File: src/rtl/impl_fold_arbiter.sv
// Purpose : round-robin arbiter in front of one shared implication-fold accumulator
//           (acc <= ~acc | operand, seeded with all-ones), returning {result, id}.
// Latency : 1 arbitration cycle, k beat cycles, result visible from cycle k+1.
//           Backpressure: only the granted requester sees ready; the result holds until res_ready_i.
// Ports   : clk/rst (sync, active-high); req_valid_i/req_data_i/req_last_i/req_ready_o per requester;
//           res_valid_o/res_data_o/res_id_o/res_ready_i result handshake; busy_o while not IDLE.
module impl_fold_arbiter #(
   parameter  int COUNT_OF_BITS = 4,
   parameter  int NUM_REQ       = 4,
   localparam int ID_W          = $clog2(NUM_REQ)
) (
   input  logic                             clk,
   input  logic                             rst,
   input  logic [NUM_REQ-1:0]               req_valid_i,
   input  logic [NUM_REQ*COUNT_OF_BITS-1:0] req_data_i,
   input  logic [NUM_REQ-1:0]               req_last_i,
   output logic [NUM_REQ-1:0]               req_ready_o,
   output logic                             res_valid_o,
   output logic [COUNT_OF_BITS-1:0]         res_data_o,
   output logic [ID_W-1:0]                  res_id_o,
   input  logic                             res_ready_i,
   output logic                             busy_o
);

   localparam int W   = COUNT_OF_BITS;
   localparam int IW1 = ID_W + 1;

   typedef enum logic [1:0] {IDLE, RUN, RESP} state_t;

   state_t              state_q;
   logic [W-1:0]        acc_q;
   logic [W-1:0]        acc_d;
   logic [ID_W-1:0]     grant_q;
   logic [ID_W-1:0]     rr_ptr_q;
   logic [NUM_REQ-1:0]  req_ready_q;
   logic                res_valid_q;
   logic                busy_q;

   logic                win_vld;
   logic [ID_W-1:0]     win_idx;
   logic [IW1-1:0]      cand;
   logic [NUM_REQ-1:0]  win_onehot;
   logic [W-1:0]        sel_dat;
   logic                sel_vld;
   logic                sel_last;

   // Round-robin search: candidates rr_ptr+1, rr_ptr+2, ... wrapping modulo NUM_REQ.
   // One extra bit on cand keeps rr_ptr+NUM_REQ from overflowing before the wrap.
   always_comb begin
      win_vld = 1'b0;
      win_idx = '0;
      cand    = '0;
      for (int i = 1; i <= NUM_REQ; i++) begin
         cand = {1'b0, rr_ptr_q} + IW1'(i);
         if (cand >= IW1'(NUM_REQ)) begin
            cand = cand - IW1'(NUM_REQ);
         end
         if (!win_vld && req_valid_i[cand[ID_W-1:0]]) begin
            win_vld = 1'b1;
            win_idx = cand[ID_W-1:0];
         end
      end
   end

   assign win_onehot = NUM_REQ'(1) << win_idx;

   // Operand mux for the granted requester; the single fold datapath follows it.
   always_comb begin
      sel_dat  = '0;
      sel_vld  = 1'b0;
      sel_last = 1'b0;
      for (int i = 0; i < NUM_REQ; i++) begin
         if (grant_q == ID_W'(i)) begin
            sel_dat  = req_data_i[i*W +: W];
            sel_vld  = req_valid_i[i];
            sel_last = req_last_i[i];
         end
      end
      acc_d = ~acc_q | sel_dat;
   end

   always_ff @(posedge clk) begin
      if (rst) begin
         state_q     <= IDLE;
         acc_q       <= '1;
         rr_ptr_q    <= ID_W'(NUM_REQ - 1);
         grant_q     <= '0;
         req_ready_q <= '0;
         res_valid_q <= 1'b0;
         busy_q      <= 1'b0;
      end else begin
         case (state_q)
            IDLE: begin
               if (win_vld) begin
                  grant_q     <= win_idx;
                  acc_q       <= '1;
                  req_ready_q <= win_onehot;
                  busy_q      <= 1'b1;
                  state_q     <= RUN;
               end
            end
            RUN: begin
               // Ready is held on the granted port, so its valid alone marks a beat.
               if (sel_vld) begin
                  acc_q <= acc_d;
                  if (sel_last) begin
                     req_ready_q <= '0;
                     res_valid_q <= 1'b1;
                     state_q     <= RESP;
                  end
               end
            end
            RESP: begin
               if (res_ready_i) begin
                  rr_ptr_q    <= grant_q;
                  res_valid_q <= 1'b0;
                  busy_q      <= 1'b0;
                  state_q     <= IDLE;
               end
            end
            default: state_q <= IDLE;
         endcase
      end
   end

   assign req_ready_o = req_ready_q;
   assign res_valid_o = res_valid_q;
   assign res_data_o  = acc_q;
   assign res_id_o    = grant_q;
   assign busy_o      = busy_q;

endmodule

File: config.mk
export PLATFORM = asap7
export DESIGN_NAME = impl_fold_arbiter
export DESIGN_NICKNAME = d
export VERILOG_FILES = /design/src/rtl/impl_fold_arbiter.sv
export SDC_FILE = /design/constraint.sdc
export NUM_CORES = 1
export LEC_CHECK = 0
export ABC_AREA = 1
export BUFFER_PORTS_ARGS = -buffer_cell BUFx4_ASAP7_75t_R
export CORE_AREA = 1 1 7.3 7.5
export CORNER = TC
export DETAILED_ROUTE_END_ITERATION = 7
export DIE_AREA = 0 0 8.3 8.5
export HOLD_SLACK_MARGIN = 10.0
export PLACE_DENSITY = 0.82
export SYNTH_ARGS = -nofsm -noshare
export SYNTH_HDL_FRONTEND = slang
export SYNTH_SLANG_ARGS = --single-unit
export TNS_END_PERCENT = 30
File: constraint.sdc
# times in ps, capacitances in fF
create_clock -name clk -period 300 [get_ports clk]
set_clock_uncertainty 5 [all_clocks]
set_input_delay 60 -clock clk [delete_from_list [all_inputs] [get_ports clk]]
set_output_delay 60 -clock clk [all_outputs]
set_load 1 [all_outputs]
# Yosys cells after proc, flatten, opt, wreduce, memory -nomap -nowiden
# Cells that the tools add are included.
word_totals:
  inputBits: 27
  out_inout_bits: 12
  register_bits: 16
classes:
  n_addsub: 8
  bitwise: 2
  n_reduce_logical: 18
  muxes: 50
  shifts: 1
  order_cmp: 8
  n_eq_ne: 9
op_table:
  columns: ["operator", "n"]
  rows:
  - ["2-to-1 mux 4 bit", 9]
  - ["2-to-1 mux 2 bit", 12]
  - ["2-to-1 mux 1 bit", 20]
  - ["case mux 4 bit (2 select lines)", 2]
  - [">= comparator 3 bit, second input constant", 4]
  - ["less-than comparator 2 x 3 -> 1 bit, second input constant", 4]
  - ["AND reduction 4 bit", 3]
  - ["binary-select mux 1 bit (select 2 bit)", 4]
  - ["inequality test 2 bit, second input constant", 4]
  - ["subtractor 2 x 1 -> 2 bit, second input constant", 4]
  - ["adder 2 x 2 -> 3 bit, second input constant", 2]
  - ["equality test 2 bit, second input constant", 3]
  - ["case mux 2 bit (3 select lines)", 1]
  - ["AND reduction 3 bit", 2]
  - ["nonzero test 2 bit", 3]
  - ["equality test 2 x 1 -> 1 bit, second input constant", 2]
  - ["logical NOT 2 bit", 2]
  - ["inverter 4 bit", 1]
  - ["bitwise OR 4 bit", 1]
  - ["case mux 1 bit (2 select lines)", 2]
  - ["AND reduction 2 bit", 2]
  - ["<< shifter 1 x 2 -> 4 bit, first input constant", 1]
  - ["adder 2 x 1 -> 3 bit, second input constant", 1]
  - ["adder 2 x 3 -> 3 bit, second input constant", 1]
  - ["other kinds (2)", 6]

# Depth between registers and ports, before layout
# Gate-level depths: netlist (run 1).
logic_depth:
  word_depth: 18
  mapped_depth: 12
  depth_no_buf: 12

# Worst setup path before layout (run 1)
# No wires, ideal clock.
synth_path:
  path_type: "flip-flop to flip-flop"
  from: "register rr_ptr_q[0]"
  to: "register req_ready_q[1] (netlist: req_ready_o[1])"
  setup_ps: 21.6
  period_less_slack_ps: 287.3
  path_stages_with_launch: 12
  t_arrival_ps: 260.7
  slack_ps: 12.7
  t_required_ps: 273.4
  path_buffers: 1
  cell_sequence: "DFFHQNx1 BUFx12f XNOR2x1 INVx3 NAND2x2 NAND3x1 NOR2x1 INVx1 OAI21x1 NOR2x1 NAND2x1 AOI21x1"
synth_via:
  elab_chain_len: 18
  word_cells_on_any_way: 43
  classes_between: "add/sub (8); order compare (4); eq/ne (1); shift (1); mux (22); reduce/logical (7)"
synth_lines:
  columns: ["item", "line_no", "rtl"]
  rows:
  - ["start, declared", "34", "logic [ID_W-1:0] rr_ptr_q;"]
  - ["start signal, assigned", "86", "rr_ptr_q <= ID_W'(NUM_REQ - 1);"]
  - ["start signal, assigned", "115", "rr_ptr_q <= grant_q;"]
  - ["adder 2 x 1 -> 3 bit", "54", "cand = {1'b0, rr_ptr_q} + IW1'(i);"]
  - [">= comparator 3 bit / subtractor 2 x 1 -> 2 bit (equally long branches)", "55, 56", null]
  - ["2-to-1 mux 2 bit", "55", "if (cand >= IW1'(NUM_REQ)) begin"]
  - ["binary-select mux 1 bit (select 2 bit)", "58", "if (!win_vld && req_valid_i[cand[ID_W-1:0]]) begin"]
  - ["2-to-1 mux 1 bit (not written as such)", "58", null]
  - ["2-to-1 mux 1 bit", "58", null]
  - ["logical NOT 1 bit", "58", null]
  - ["logical AND 1 bit", "58", null]
  - ["[2 not listed]", null, null]
  - ["logical AND 1 bit", "58", null]
  - ["2-to-1 mux 1 bit", "58", null]
  - ["logical NOT 1 bit", "58", null]
  - ["logical AND 1 bit", "58", null]
  - ["2-to-1 mux 2 bit", "58", null]
  - ["<< shifter 1 x 2 -> 4 bit", "65", "assign win_onehot = NUM_REQ'(1) << win_idx;"]
  - ["2-to-1 mux 4 bit", "94", "if (win_vld) begin"]
  - ["case mux 4 bit (2 select lines)", "92", "case (state_q)"]
  - ["end signal, assigned", "97", "req_ready_q <= win_onehot;"]
  - ["end, declared", "35", "logic [NUM_REQ-1:0] req_ready_q;"]
# Parallel ways exist; a longest one is shown, timed or not. The select of a mux whose other input is x is not followed.
# A chain may end at the register's enable or synchronous reset.

# Worst setup path in the final report (run 1)
layout_path:
  from: "register grant_q[0] (netlist: res_id_o[0])"
  to: "register req_ready_q[1] (netlist: req_ready_o[1])"
layout_via:
  elab_chain_len: 7
  word_cells_on_any_way: 15
  classes_between: "eq/ne (5); mux (8); reduce/logical (2)"
layout_lines:
  columns: ["item", "line_no", "rtl"]
  rows:
  - ["start, declared", "33", "logic [ID_W-1:0] grant_q;"]
  - ["start signal, assigned", "95", "grant_q <= win_idx;"]
  - ["logical NOT 2 bit", "73", "if (grant_q == ID_W'(i)) begin"]
  - ["2-to-1 mux 1 bit (4 in a row)", "73", null]
  - ["inequality test 2 bit (no source line)", null, null]
  - ["AND reduction 4 bit (no source line) *", null, null]
# Mark *: on every way between the ends. The rest lies on a longest branch, timed or not.

==> metrics.md, run 1 <==
| Metric | Value |
|---|---|
| Worst Reg-to-Reg Cells | 10 |
| CTS root buf | BUFx2 |
| Origin of the worst setup path | res_id_o[0] |
| Cell variety after synth | 27 |
| Hold WC Path Type | input pin to register |
| M2 WL | between 100 and 150 um |
| Setup ws final | around 6.3 ps |
| Top cell type's share of synthesized area | 0.229 |
| Sequential share of power | 0.256 |
| Async set-or-reset flop fraction in the synthesized netlist | 0 |
| Worst hold stages | 2 |
| DR iter-0 viols | 10 |
| Worst Setup End Kind | register |
| RR Startpoint | res_id_o[0] |
| Non-filler cells, final | roughly 280 |
| Worst-path clk slew | about 27 ps |
| Worst-case clock buffer depth | 2 |
| Place WS | about 4.5 ps |
| Vias per cell | 5.79 |
| Die area | between 70 and 80 um^2 |
| Vias in the first global route | approximately 1600 |
| Largest area contributor in the netlist | DFFHQNx1 |
| M4 WL | between 30 and 40 um |
| Mean Syn Cell Area | ~0.11 um^2 |
| Fin crit share | 0.979 |
| Combinational share of power | 0.684 |
| Setup-failing EPs final | 0 |
| CTS buffer count | 3 |
| PD cells | roughly 18000 nW/um^2 |
| # fillers | 217 |
| Final hold viol count | 0 |
| P_int | around 270 uW |
| # clock sinks | 16 |
| CTS resizes | 0 |
| HPWL after DPL | about 340 um |
| Synth Flop Type | DFFHQNx1 |
| Worst slew pin tran | 65.4 ps |
| First-pass GRT wire length | between 600 and 700 um |
| Crit Path Class | register to register |
| # diodes | 0 |
| Total Wirelength | approximately 390 um |
| CP Max Fanout | 6 |
| Synth-to-layout area growth | 30.9% |
| Post-DRT Antenna Nets | 0 |
| Hold-fix buffer count after cts | 0 |
| Post-route minimum period | ~300 ps |
| Number of remaining DRC errors | 0 |
| Hold path startpoint | rst |
| Max_slew headroom | 0.796 |
| Die height | between 8 and 9 um |
| Syn Std Cell Area | 20.3 um^2 |
| Status | completed |
| Clock network power share | 0.060 |
| Site row count | 23 |
| I/O pin cnt | 39 |
| Switch share | 0.448 |
| Ratio of cells with drive above 1 in the final layout | 0.345 |
| Worst skew pair latency | around 43 ps |
| Fmax | 3.40 GHz |
| Via count | between 1500 and 2000 |
| Sw power | 217 uW |
| GPL Wtd Cong | ~0.52 |
| Global Route Usage Sum | 0.0710 |
| Cells after DPL | about 280 |
| Drt wl/cell | roughly 1.4 um |
| Final #Nets | between 200 and 300 |
| Worst Path Required | between 300 and 400 ps |
| Initial DRT Pass Iterations | 2 |
| WL M3 | about 180 um |
| Yosys warns | 1 |
| Chip width | around 8.3 um |
| Overflow after GRT | 0 |
| Leakage Power | around 0.024 uW |
| Max IR drop VDD | 5490 uV |
| FF+latch area | about 4.7 um^2 |
| IO buf count | 38 |
| Setup TNS | 0 ps |
| Yosys reg bits | 16 |
| RSZ-0062 raised after global routing | yes |
| Net Count, Synth | 212 |
| Starting Density | 0.523 |
| Critical Path AT | roughly 330 ps |
| Synth Instances | about 190 |
| Worst Setup Start Kind | register |
| Largest net degree at the start of global routing | 15 |
| Core footprint | ~39 um^2 |
| Top cells by area, synth | DFFHQNx1 23%, NAND2x1 15%, AOI21x1 11% |
| Area occupied by multi-input gates | about 13 um^2 |
| Slew Viols, Final | 0 |
| # Max-Cap Violations | 0 |
| Postcts setup bufs | 0 |
| CTS tree | done |
| Clock H-tree levels | 1 |
| Worst hold slack | between 30 and 40 ps |
| Sequential area share after synthesis | 0.229 |
==> worst paths after layout <==
path                    end  slack, ps
min reg2reg   res_data_o[2]         50
max          req_ready_o[1]          6
min              state_q[0]         40
max reg2reg  req_ready_o[1]          6
==> cells by family (layout without fill, tap and decap cells) <==
kind of cell    after synthesis  in the layout  synth area share
compound gates               39             39             0.217
xor+xnor                      1              1           0.00860
buf+inv                      40             93             0.115
flops                        16             16             0.229
simple gates                 89             89             0.430
==> registers in the layout, indices dropped and copies added, names as in the netlist <==
signal and count:
req_ready_o 4, res_data_o 4, res_id_o 2, rr_ptr_q 2, state_q 2, busy_o 1
res_valid_o 1
==> worst max-delay path, stage by stage, from the launching register on <==
cell	delay, ps
DFFHQNx1	66
BUFx3	34
INVx6	13
NOR2x2	13
AOI21x1	15
AND4x2	45
NOR2x2	18
NAND2x2	24
NOR2x1	24
NAND2x1	19
AOI21x1	11
==> placed cells by master (no fill, tap or decap), types with 3 or more instances in the layout <==
cell type and count:
NOR2x2 3, NAND2x1 35, BUFx2 4, BUFx3 14, OR5x1 3, NAND3x1 4, AOI21x1 20, OAI21x1 7
NAND2x2 5, AND2x2 7, BUFx4 38, DFFHQNx1 16, AO22x1 4, INVx2 4, INVx1 30, AO21x1 5
OR3x1 5, NOR2x1 17, AND3x1 7, OA21x2 3
==> cell type report <==
type	count	share of cell area
clock buffer	3	0.00821
timing repair buffer	54	0.200
tap	46	0.0504
sequential	16	0.175
inverter	36	0.0652
multi-input combinational	129	0.501
==> cells in the mapped netlist (3+ instances only) <==
library cell  number
NAND2x1           35
INVx1             30
AOI21x1           20
NOR2x1            17
DFFHQNx1          16
AND2x2             7
AND3x1             7
OAI21x1            7
AO21x1             5
NAND2x2            5
OR3x1              5
AO22x1             4
INVx2              4
NAND3x1            4
NOR2x2             3
OA21x2             3
OR5x1              3
==> stage by stage <==
step                      area [um^2]  power (uW)   util
after floorplan                  20.3         371      -
after global placement           26.0         451  0.668
after detailed placement         26.0         453  0.668
after CTS                        26.2         480  0.674
after global routing             26.6         503  0.684
final                            26.6         484  0.684
==> per-layer routing <==
metal | vias to the layer above | share of wire | global-route usage
M1 | 692 | - | -
M2 | 846 | 0.38 | 0.148
M3 | 78 | 0.47 | 0.137
M4 | 27 | 0.082 | 0.0262
M5 | 0 | 0.072 | 0.0365
M6 | 0 | 0 | 0
M7 | - | 0 | 0
==> power by group through the flow <==
stage | logic, uW | clock network [uW] | registers, uW
after floorplan | 249 | 0 | 122
after global placement | 325 | 0 | 126
after detailed placement | 326 | 0 | 127
after CTS | 327 | 29.3 | 124
after global routing | 347 | 31.0 | 125
final | 331 | 29.0 | 124
Note: power is estimated with default switching activity, not from simulation.
==> run 2, diff against run 1 <==
--- a/config.mk
+++ b/config.mk
@@ -5,14 +5,14 @@
 export SDC_FILE = /design/constraint.sdc
 export NUM_CORES = 1
 export LEC_CHECK = 0
-export ABC_AREA = 1
+export ABC_AREA = 0
 export BUFFER_PORTS_ARGS = -buffer_cell BUFx4_ASAP7_75t_R
-export CORE_AREA = 1 1 7.3 7.5
+export CORE_AREA = 1 1 7.1 7.3
 export CORNER = TC
 export DETAILED_ROUTE_END_ITERATION = 7
-export DIE_AREA = 0 0 8.3 8.5
+export DIE_AREA = 0 0 8.1 8.3
 export HOLD_SLACK_MARGIN = 10.0
-export PLACE_DENSITY = 0.82
+export PLACE_DENSITY = 0.79
 export SYNTH_ARGS = -nofsm -noshare
 export SYNTH_HDL_FRONTEND = slang
 export SYNTH_SLANG_ARGS = --single-unit
==> constraint.sdc (replaced) <==
# times in ps, capacitances in fF
create_clock -name clk -period 290 [get_ports clk]
set_clock_uncertainty 5 [all_clocks]
set_input_delay 58 -clock clk [delete_from_list [all_inputs] [get_ports clk]]
set_output_delay 58 -clock clk [all_outputs]
set_load 1 [all_outputs]
==> run 2 against run 1 <==
Count of clock-buffer cells in the layout grew 1. Worst hold slack worse by 16 ps. Via count is 9.8% lower. Final area shrank 15%. Global-route usage shrank 0.74 points. Critical path type is now register to primary output. Sequential power is 21% lower.
==> metrics.md, run 2 <==
| Metric | Value |
|---|---|
| Status | completed |
| Area share of and/or/nand/nor cells after synthesis | 0.251 (-0.179) |
| Fmax | between 3 and 4 GHz |
| Worst Reg-to-Reg Cells | 5 (-5) |
| Top-count cell post-synth | INVx1 |
| Adder-cell share of the synthesized area | 0 (unchanged) |
| Setup TNS | 0 ps (unchanged) |
| Net Count, Synth | 184 (-13%) |
| Synth Instances | 157 (-15%) |
| Cell variety after synth | 30 (+11%) |
| XOR/XNOR share of the synthesized area | 0 (-0.00860) |
| CTS root buf | BUFx2 |
| Worst Setup Start Kind | register |
| Leakage Power | 0.0204 uW (-14%) |
| Vias per cell | 6.15 (+6.3%) |
| Vias in the first global route | 1385 (-13%) |
| Synth-to-layout area growth | 27.2% |
| Largest net degree at the start of global routing | 18 (+3) |
| Sequential share of power | 0.321 (+0.065) |
| Most common cell after layout, fill and taps aside | BUFx4 |
| Yosys reg bits | 16 (unchanged) |
| PD cells | 13400 nW/um^2 (-26%) |
| Top cell type's share of synthesized area | 0.262 (+0.0323) |
| Final #Nets | 223 (-16%) |
| Crit Path Class | register to primary output |
| I/O pin cnt | 39 (unchanged) |
| IO buf count | 38 (unchanged) |
| CP Max Fanout | 17 (+11) |
| Fin crit share | 0.955 |
| Sw power | 114 uW (-47%) |
| Setup-failing EPs final | 0 (unchanged) |
| Die height | 8.30 um (-2.4%) |
| Initial DRT Pass Iterations | 3 (+1) |
| Worst-path clk slew | 31 ps (+4 ps) |
| Syn Std Cell Area | 17.8 um^2 (-12%) |
| Top cells by area, synth | DFFHQNx1 26%, OA211x2 9.8%, NAND2x1 8.3% |
| Sequential area share after synthesis | 0.262 (+0.0323) |
| Final hold viol count | 0 (unchanged) |
| Worst Setup End Kind | primary output |
| Worst hold stages | 2 (unchanged) |
| Clock network power share | 0.127 (+0.067) |
| GPL Wtd Cong | 0.482 (-7.8%) |
| First-pass GRT wire length | 562 um (-12%) |
| Chip width | 8.10 um (-2.4%) |
| Switch share | 0.374 (-0.0747) |
| RR Startpoint | res_id_o[0] |
| Worst skew pair latency | 45 ps (+2 ps) |
| Post-synthesis compound-gate area fraction | 0.345 (+0.128) |
| CTS tree | done |
| Core footprint | 37.6 um^2 (-3.4%) |
| Worst-case clock buffer depth | 2 (unchanged) |
| Synth Flop Type | DFFHQNx1 |
| # diodes | 0 (unchanged) |
| Via count | 1482 (-9.8%) |
| Hold WC Path Type | input pin to register |
| Async set-or-reset flop fraction in the synthesized netlist | 0 (unchanged) |
| HPWL after DPL | 283 um (-17%) |
| Overflow after GRT | 0 (unchanged) |
| Drt wl/cell | 1.41 um (+2.2%) |
| Hold-fix buffer count after cts | 0 (unchanged) |
| Yosys warns | 1 (unchanged) |
| Ratio of cells with drive above 1 in the final layout | 0.436 (+0.0914) |
| CTS buffer count | 3 (unchanged) |
| Max IR drop VDD | 4070 uV (-26%) |
| P_int | 191 uW (-28%) |
| Post-DRT Antenna Nets | 0 (unchanged) |
| Top cells by count, synth | 29 x INVx1, 17 x NAND2x1, 16 x DFFHQNx1 |
| Worst slew pin tran | 104 ps (+39.0 ps) |
| Most frequent cells in the layout | 38 x BUFx4, 29 x INVx1, 17 x NAND2x1, 16 x DFFHQNx1, 15 x OA211x2 |
| # Max-Cap Violations | 0 (unchanged) |
| Cells after DPL | 236 (-14%) |
| Reg-to-Reg End | res_valid_o |
| Starting Density | 0.475 (-0.0481) |
| Total Wirelength | 339 um (-13%) |
| Worst Path Required | 227 ps (-107 ps) |
| Flop2flop setup slack | 21 ps (+15 ps) |
| Die area | 67.2 um^2 (-4.7%) |
| Global Route Usage Sum | 0.0636 (-0.00741) |
| Slew Viols, Final | 0 (unchanged) |
| Clock H-tree levels | 1 (unchanged) |
| DR iter-0 viols | 31 (+21) |
| Post-route minimum period | 277 ps |
| CTS resizes | 0 (unchanged) |
| Hold Crit Endpoint | state_q[0] |
| Largest area contributor in the netlist | DFFHQNx1 |
| Main combinational cell family by area after synthesis | compound AO/OA/AOI/OAI gates |
| Number of remaining DRC errors | 0 (unchanged) |
| # clock sinks | 16 (unchanged) |
| Combinational share of power | 0.552 (-0.132) |
| Site row count | 23 (unchanged) |
| Worst hold slack | 24.0 ps (-15.6 ps) |
| Hold path startpoint | rst |
| Non-filler cells, final | 241 (-15%) |
| Mean Syn Cell Area | 0.114 um^2 (+3.3%) |
| Critical Path AT | 214 ps (-113 ps) |
| RSZ-0062 raised after global routing | no |
| Max_slew headroom | 0.674 (-0.122) |
==> run 2: cell count changes in the layout (fill, tap and decap cells not counted), moves of 4 or more <==
cell	change
AND4x1	+4
AO21x1	+4
AOI21x1	-14
BUFx3	-9
NAND2x1	-18
NAND2x2	-4
NAND3x1	-4
NOR2x1	-13
OA211x2	+15
OA21x2	+7
==> run 2: worst max path at each step <==
stage,from,end,cells past startpoint
2_1_floorplan,state_q[0],res_data_o[0],5
3_3_place_gp,res_id_o[0],res_valid_o,5
3_5_place_dp,res_id_o[0],res_valid_o,5
4_1_cts,res_id_o[1],res_id_o[1],4
5_1_grt,res_id_o[1],res_id_o[1],4
6_report,res_id_o[1],res_id_o[1],4
==> run 2: metal layers <==
layer  vias to the layer above  wire [um]  global-route usage
M1                         610          -                   -
M2                         750        120               0.137
M3                          92        158               0.122
M4                          30         33              0.0220
M5                           0         27              0.0309
M6                           0          0                   0
M7                           -          0                   0
==> run 2: final cells by class <==
type / count / area, um^2
Clock buffer: 4 / 0.335
Fill cell: 215 / 14.9
Inverter: 31 / 1.40
Multi-Input combinational cell: 101 / 10.6
Sequential cell: 16 / 4.67
Tap cell: 46 / 1.34
Timing Repair Buffer: 43 / 4.32
==> run 2: worst max-delay path: stages (launching register included) <==
cell and delay, ps:
DFFHQNx1 60, BUFx3 28, BUFx3 37, INVx1 14, BUFx4 28
==> run 2: power groups by stage <==
stage,registers [uW],clock network (uW),logic [uW]
2_1_floorplan,98.9,0,143
3_3_place_gp,102,0,164
3_5_place_dp,102,0,166
4_1_cts,98.0,39.2,169
5_1_grt,98.8,41.4,176
6_report,97.9,38.7,168
==> run 2: cell families after synthesis <==
kind of cell	count (synthesis)
buffers and inverters	40
DFF	16
and+or+nand+nor	48
AOI/OAI and AO/OA	53
==> run 2: through the flow <==
| step | instance area (um^2) | utilization | setup slack (ps) | total power, uW |
|---|---|---|---|---|
| finish | 22.7 | 0.604 | 12.9 | 305 |
| global route | 22.7 | 0.604 | 3.76 | 316 |
| floorplan | 17.8 | - | 36.3 | 242 |
| detailed placement | 22.3 | 0.593 | 22.6 | 268 |
| global placement | 22.3 | 0.593 | 23.4 | 266 |
| CTS | 22.7 | 0.604 | 14.1 | 306 |
==> run 2: what timing repair did <==
item                                    4_1_cts  5_1_grt
endpoints found under the hold margin         0        0
setup buffers                                 1        0
endpoints found under the setup margin        1        0
==> run 3, diff against run 2 <==
--- a/config.mk
+++ b/config.mk
@@ -7,12 +7,13 @@
 export LEC_CHECK = 0
 export ABC_AREA = 0
 export BUFFER_PORTS_ARGS = -buffer_cell BUFx4_ASAP7_75t_R
-export CORE_AREA = 1 1 7.1 7.3
+export CORE_AREA = 1 1 7.2 7.4
 export CORNER = TC
 export DETAILED_ROUTE_END_ITERATION = 7
-export DIE_AREA = 0 0 8.1 8.3
+export DIE_AREA = 0 0 8.2 8.4
 export HOLD_SLACK_MARGIN = 10.0
-export PLACE_DENSITY = 0.79
+export PLACE_DENSITY = 0.8
+export SKIP_CTS_REPAIR_TIMING = 1
 export SYNTH_ARGS = -nofsm -noshare
 export SYNTH_HDL_FRONTEND = slang
 export SYNTH_SLANG_ARGS = --single-unit
==> constraint.sdc (replaced) <==
# times in ps, capacitances in fF
create_clock -name clk -period 245 [get_ports clk]
set_clock_uncertainty 5 [all_clocks]
set_input_delay 49 -clock clk [delete_from_list [all_inputs] [get_ports clk]]
set_output_delay 49 -clock clk [all_outputs]
set_load 1 [all_outputs]
==> run 3 against run 2 <==
Final cell count rose by 7.9%. Routed wire length is 12% higher. Via count up 5.7%. Largest power group unchanged. Sequential share of layout area is 1.9 points lower. Die area increased by 2.5%. Register-to-register slack got worse by 20 ps. Combinational power is 54% higher. Critical endpoint is now res_data_o[2]. Count of clock-buffer cells in the layout unchanged.
==> metrics.md, run 3 (synthesized netlist as in run 2, its figures left out) <==
| Metric | Value |
|---|---|
| Drt wl/cell | 1.46 um (+3.6%) |
| Cell mode on critical path | BUFx6f |
| Final hold viol count | 0 (unchanged) |
| Die height | 8.40 um (+1.2%) |
| Flop2flop setup slack | 1 ps (-20 ps) |
| CTS buffer count | 3 (unchanged) |
| CTS root buf | BUFx2 |
| Worst Reg-to-Reg Cells | 8 (+3) |
| Critical Path AT | 275 ps (+61 ps) |
| First-pass GRT wire length | 595 um (+5.9%) |
| Post-DRT Antenna Nets | 0 (unchanged) |
| Finished Core Util | 0.655 (+0.0512) |
| RSZ-0062 raised after global routing | yes |
| Worst Setup End Kind | register |
| Vias per cell | 6.03 (-2.0%) |
| Chip width | 8.20 um (+1.2%) |
| Fin area | 25.0 um^2 (+10%) |
| # diodes | 0 (unchanged) |
| Setup ws final | 1.04 ps (-11.9 ps) |
| Critical-path top delay cell | DFFHQNx1 |
| Most common cell after layout, fill and taps aside | BUFx4 |
| Crit path cell chain | BUFx6f, BUFx12f, BUFx6f, NAND2x1, OA211x2, OA21x2, AND4x1, OAI21x1 |
| # clock sinks | 16 (unchanged) |
| Hold path startpoint | rst |
| Worst-case clock buffer depth | 2 (unchanged) |
| Worst hold stages | 2 (unchanged) |
| Most frequent cells in the layout | 37 x BUFx4, 27 x INVx1, 17 x NAND2x1, 16 x DFFHQNx1 |
| CTS tree | done |
| Total Wirelength | 379 um (+12%) |
| # fillers | 206 (-4.2%) |
| Hold WC Path Type | input pin to register |
| Number of remaining DRC errors | 0 (unchanged) |
| Worst slew pin tran | 63.4 ps (-41.0 ps) |
| Vias in the first global route | 1500 (+8.3%) |
| GPL Wtd Cong | 0.480 (-0.54%) |
| Site row count | 23 (unchanged) |
| IO buf count | 38 (unchanged) |
| HPWL after DPL | 313 um (+11%) |
| Cell area after placement | 23.4 um^2 (+5.2%) |
| Overflow after GRT | 0 (unchanged) |
| PD cells | 16800 nW/um^2 (+25%) |
| Clock H-tree levels | 1 (unchanged) |
| CP Max Fanout | 6 (-11) |
| Place WS | -2.62 ps (-25.2 ps) |
| Crit Path Class | register to register |
| Reg-to-Reg End | res_data_o[2] |
| Post-route minimum period | roughly 240 ps |
| Worst-path clk slew | 31 ps (about the same) |
| Slew Viols, Final | 0 (unchanged) |
| Die area | 68.9 um^2 (+2.5%) |
| Ratio of cells with drive above 1 in the final layout | 0.505 (+0.0688) |
| Final #Nets | 242 (+8.5%) |
| Leakage Power | 0.0246 uW (+21%) |
| Global Route Usage Sum | 0.0681 (+0.00456) |
| Worst Setup Start Kind | register |
| Fmax | 4.10 GHz |
| RR Startpoint | res_id_o[1] |
| Max_slew headroom | 0.802 (+0.128) |
| Starting Density | 0.466 (-0.00833) |
| DR iter-0 viols | 38 (+23%) |
| Via count | 1567 (+5.7%) |
| Max IR drop VDD | 5020 uV (+23%) |
| Initial DRT Pass Iterations | 3 (unchanged) |
| Largest net degree at the start of global routing | 18 (unchanged) |
| I/O pin cnt | 39 (unchanged) |
| Core footprint | 38.2 um^2 (+1.8%) |
| Fin crit share | 0.996 |
| Status | completed |
| Setup-failing EPs final | 0 (unchanged) |
| Worst skew pair latency | 46 ps (about the same) |
| Worst Path Required | 276 ps (+49 ps) |
| Synth-to-layout area growth | 40.5% |
| Setup TNS | 0 ps (unchanged) |
| Slowest stage delay, CP | 67 ps (+8 ps) |
| Hold Crit Endpoint | state_q[0] |
| # Max-Cap Violations | 0 (unchanged) |
[run 3: changes by cell type in the layout (fill, tap and decap cells not counted), sizes merged]
cell	previous run	this run
BUF	47	66
[run 3: how the worst max path moves through the flow]
stage | startpoint | to | slack, ps | cells after the start
after global placement | res_id_o[1] | res_valid_o | 1 | 6
after CTS | res_id_o[1] | res_id_o[1] | -14 | 4
final | res_id_o[1] | res_data_o[2] | 1 | 8
after detailed placement | res_id_o[1] | res_valid_o | -3 | 6
after floorplan | state_q[0] | res_data_o[0] | -3 | 5
after global routing | res_id_o[1] | res_data_o[0] | -6 | 8
[run 3: power by group]
group	internal, uW	switching (uW)
logic	147	111
clock network	20.1	27.3
registers	104	11.6
[run 3: worst max-delay path, delay by kind of cell, from the launching register on]
| family | cells | cell delay [ps] |
|---|---|---|
| buffers and inverters | 3 | 62 |
| and+or+nand+nor | 2 | 26 |
| DFF | 1 | 67 |
| AOI/OAI and AO/OA | 3 | 71 |
[run 3: area by class of cell]
| class | instances | area, um^2 | share of cell area |
|---|---|---|---|
| clock buffers | 4 | 0.335 | 0.0134 |
| inverters | 31 | 1.44 | 0.0576 |
| multi-input cells | 101 | 10.7 | 0.425 |
| flip-flops and latches | 16 | 4.67 | 0.186 |
| well taps | 46 | 1.34 | 0.0536 |
| repair buffers | 62 | 6.60 | 0.264 |
[run 3: layer usage]
layer | track usage | routed length (um) | vias up
M7 | 0 | 0 | -
M6 | 0 | 0 | 0
M5 | 0.0297 | 23 | 0
M4 | 0.0282 | 28 | 29
M3 | 0.140 | 185 | 80
M2 | 0.135 | 140 | 810
M1 | - | - | 648
[run 3: through the flow]
stage | hold WS [ps] | total power, uW | cells
after global routing | 11.2 | 435 | 260
after global placement | 61.9 | 341 | 247
after CTS | 13.5 | 389 | 251
final | 13.4 | 421 | 260
after detailed placement | 62.7 | 345 | 247
after floorplan | 38.7 | 286 | 157
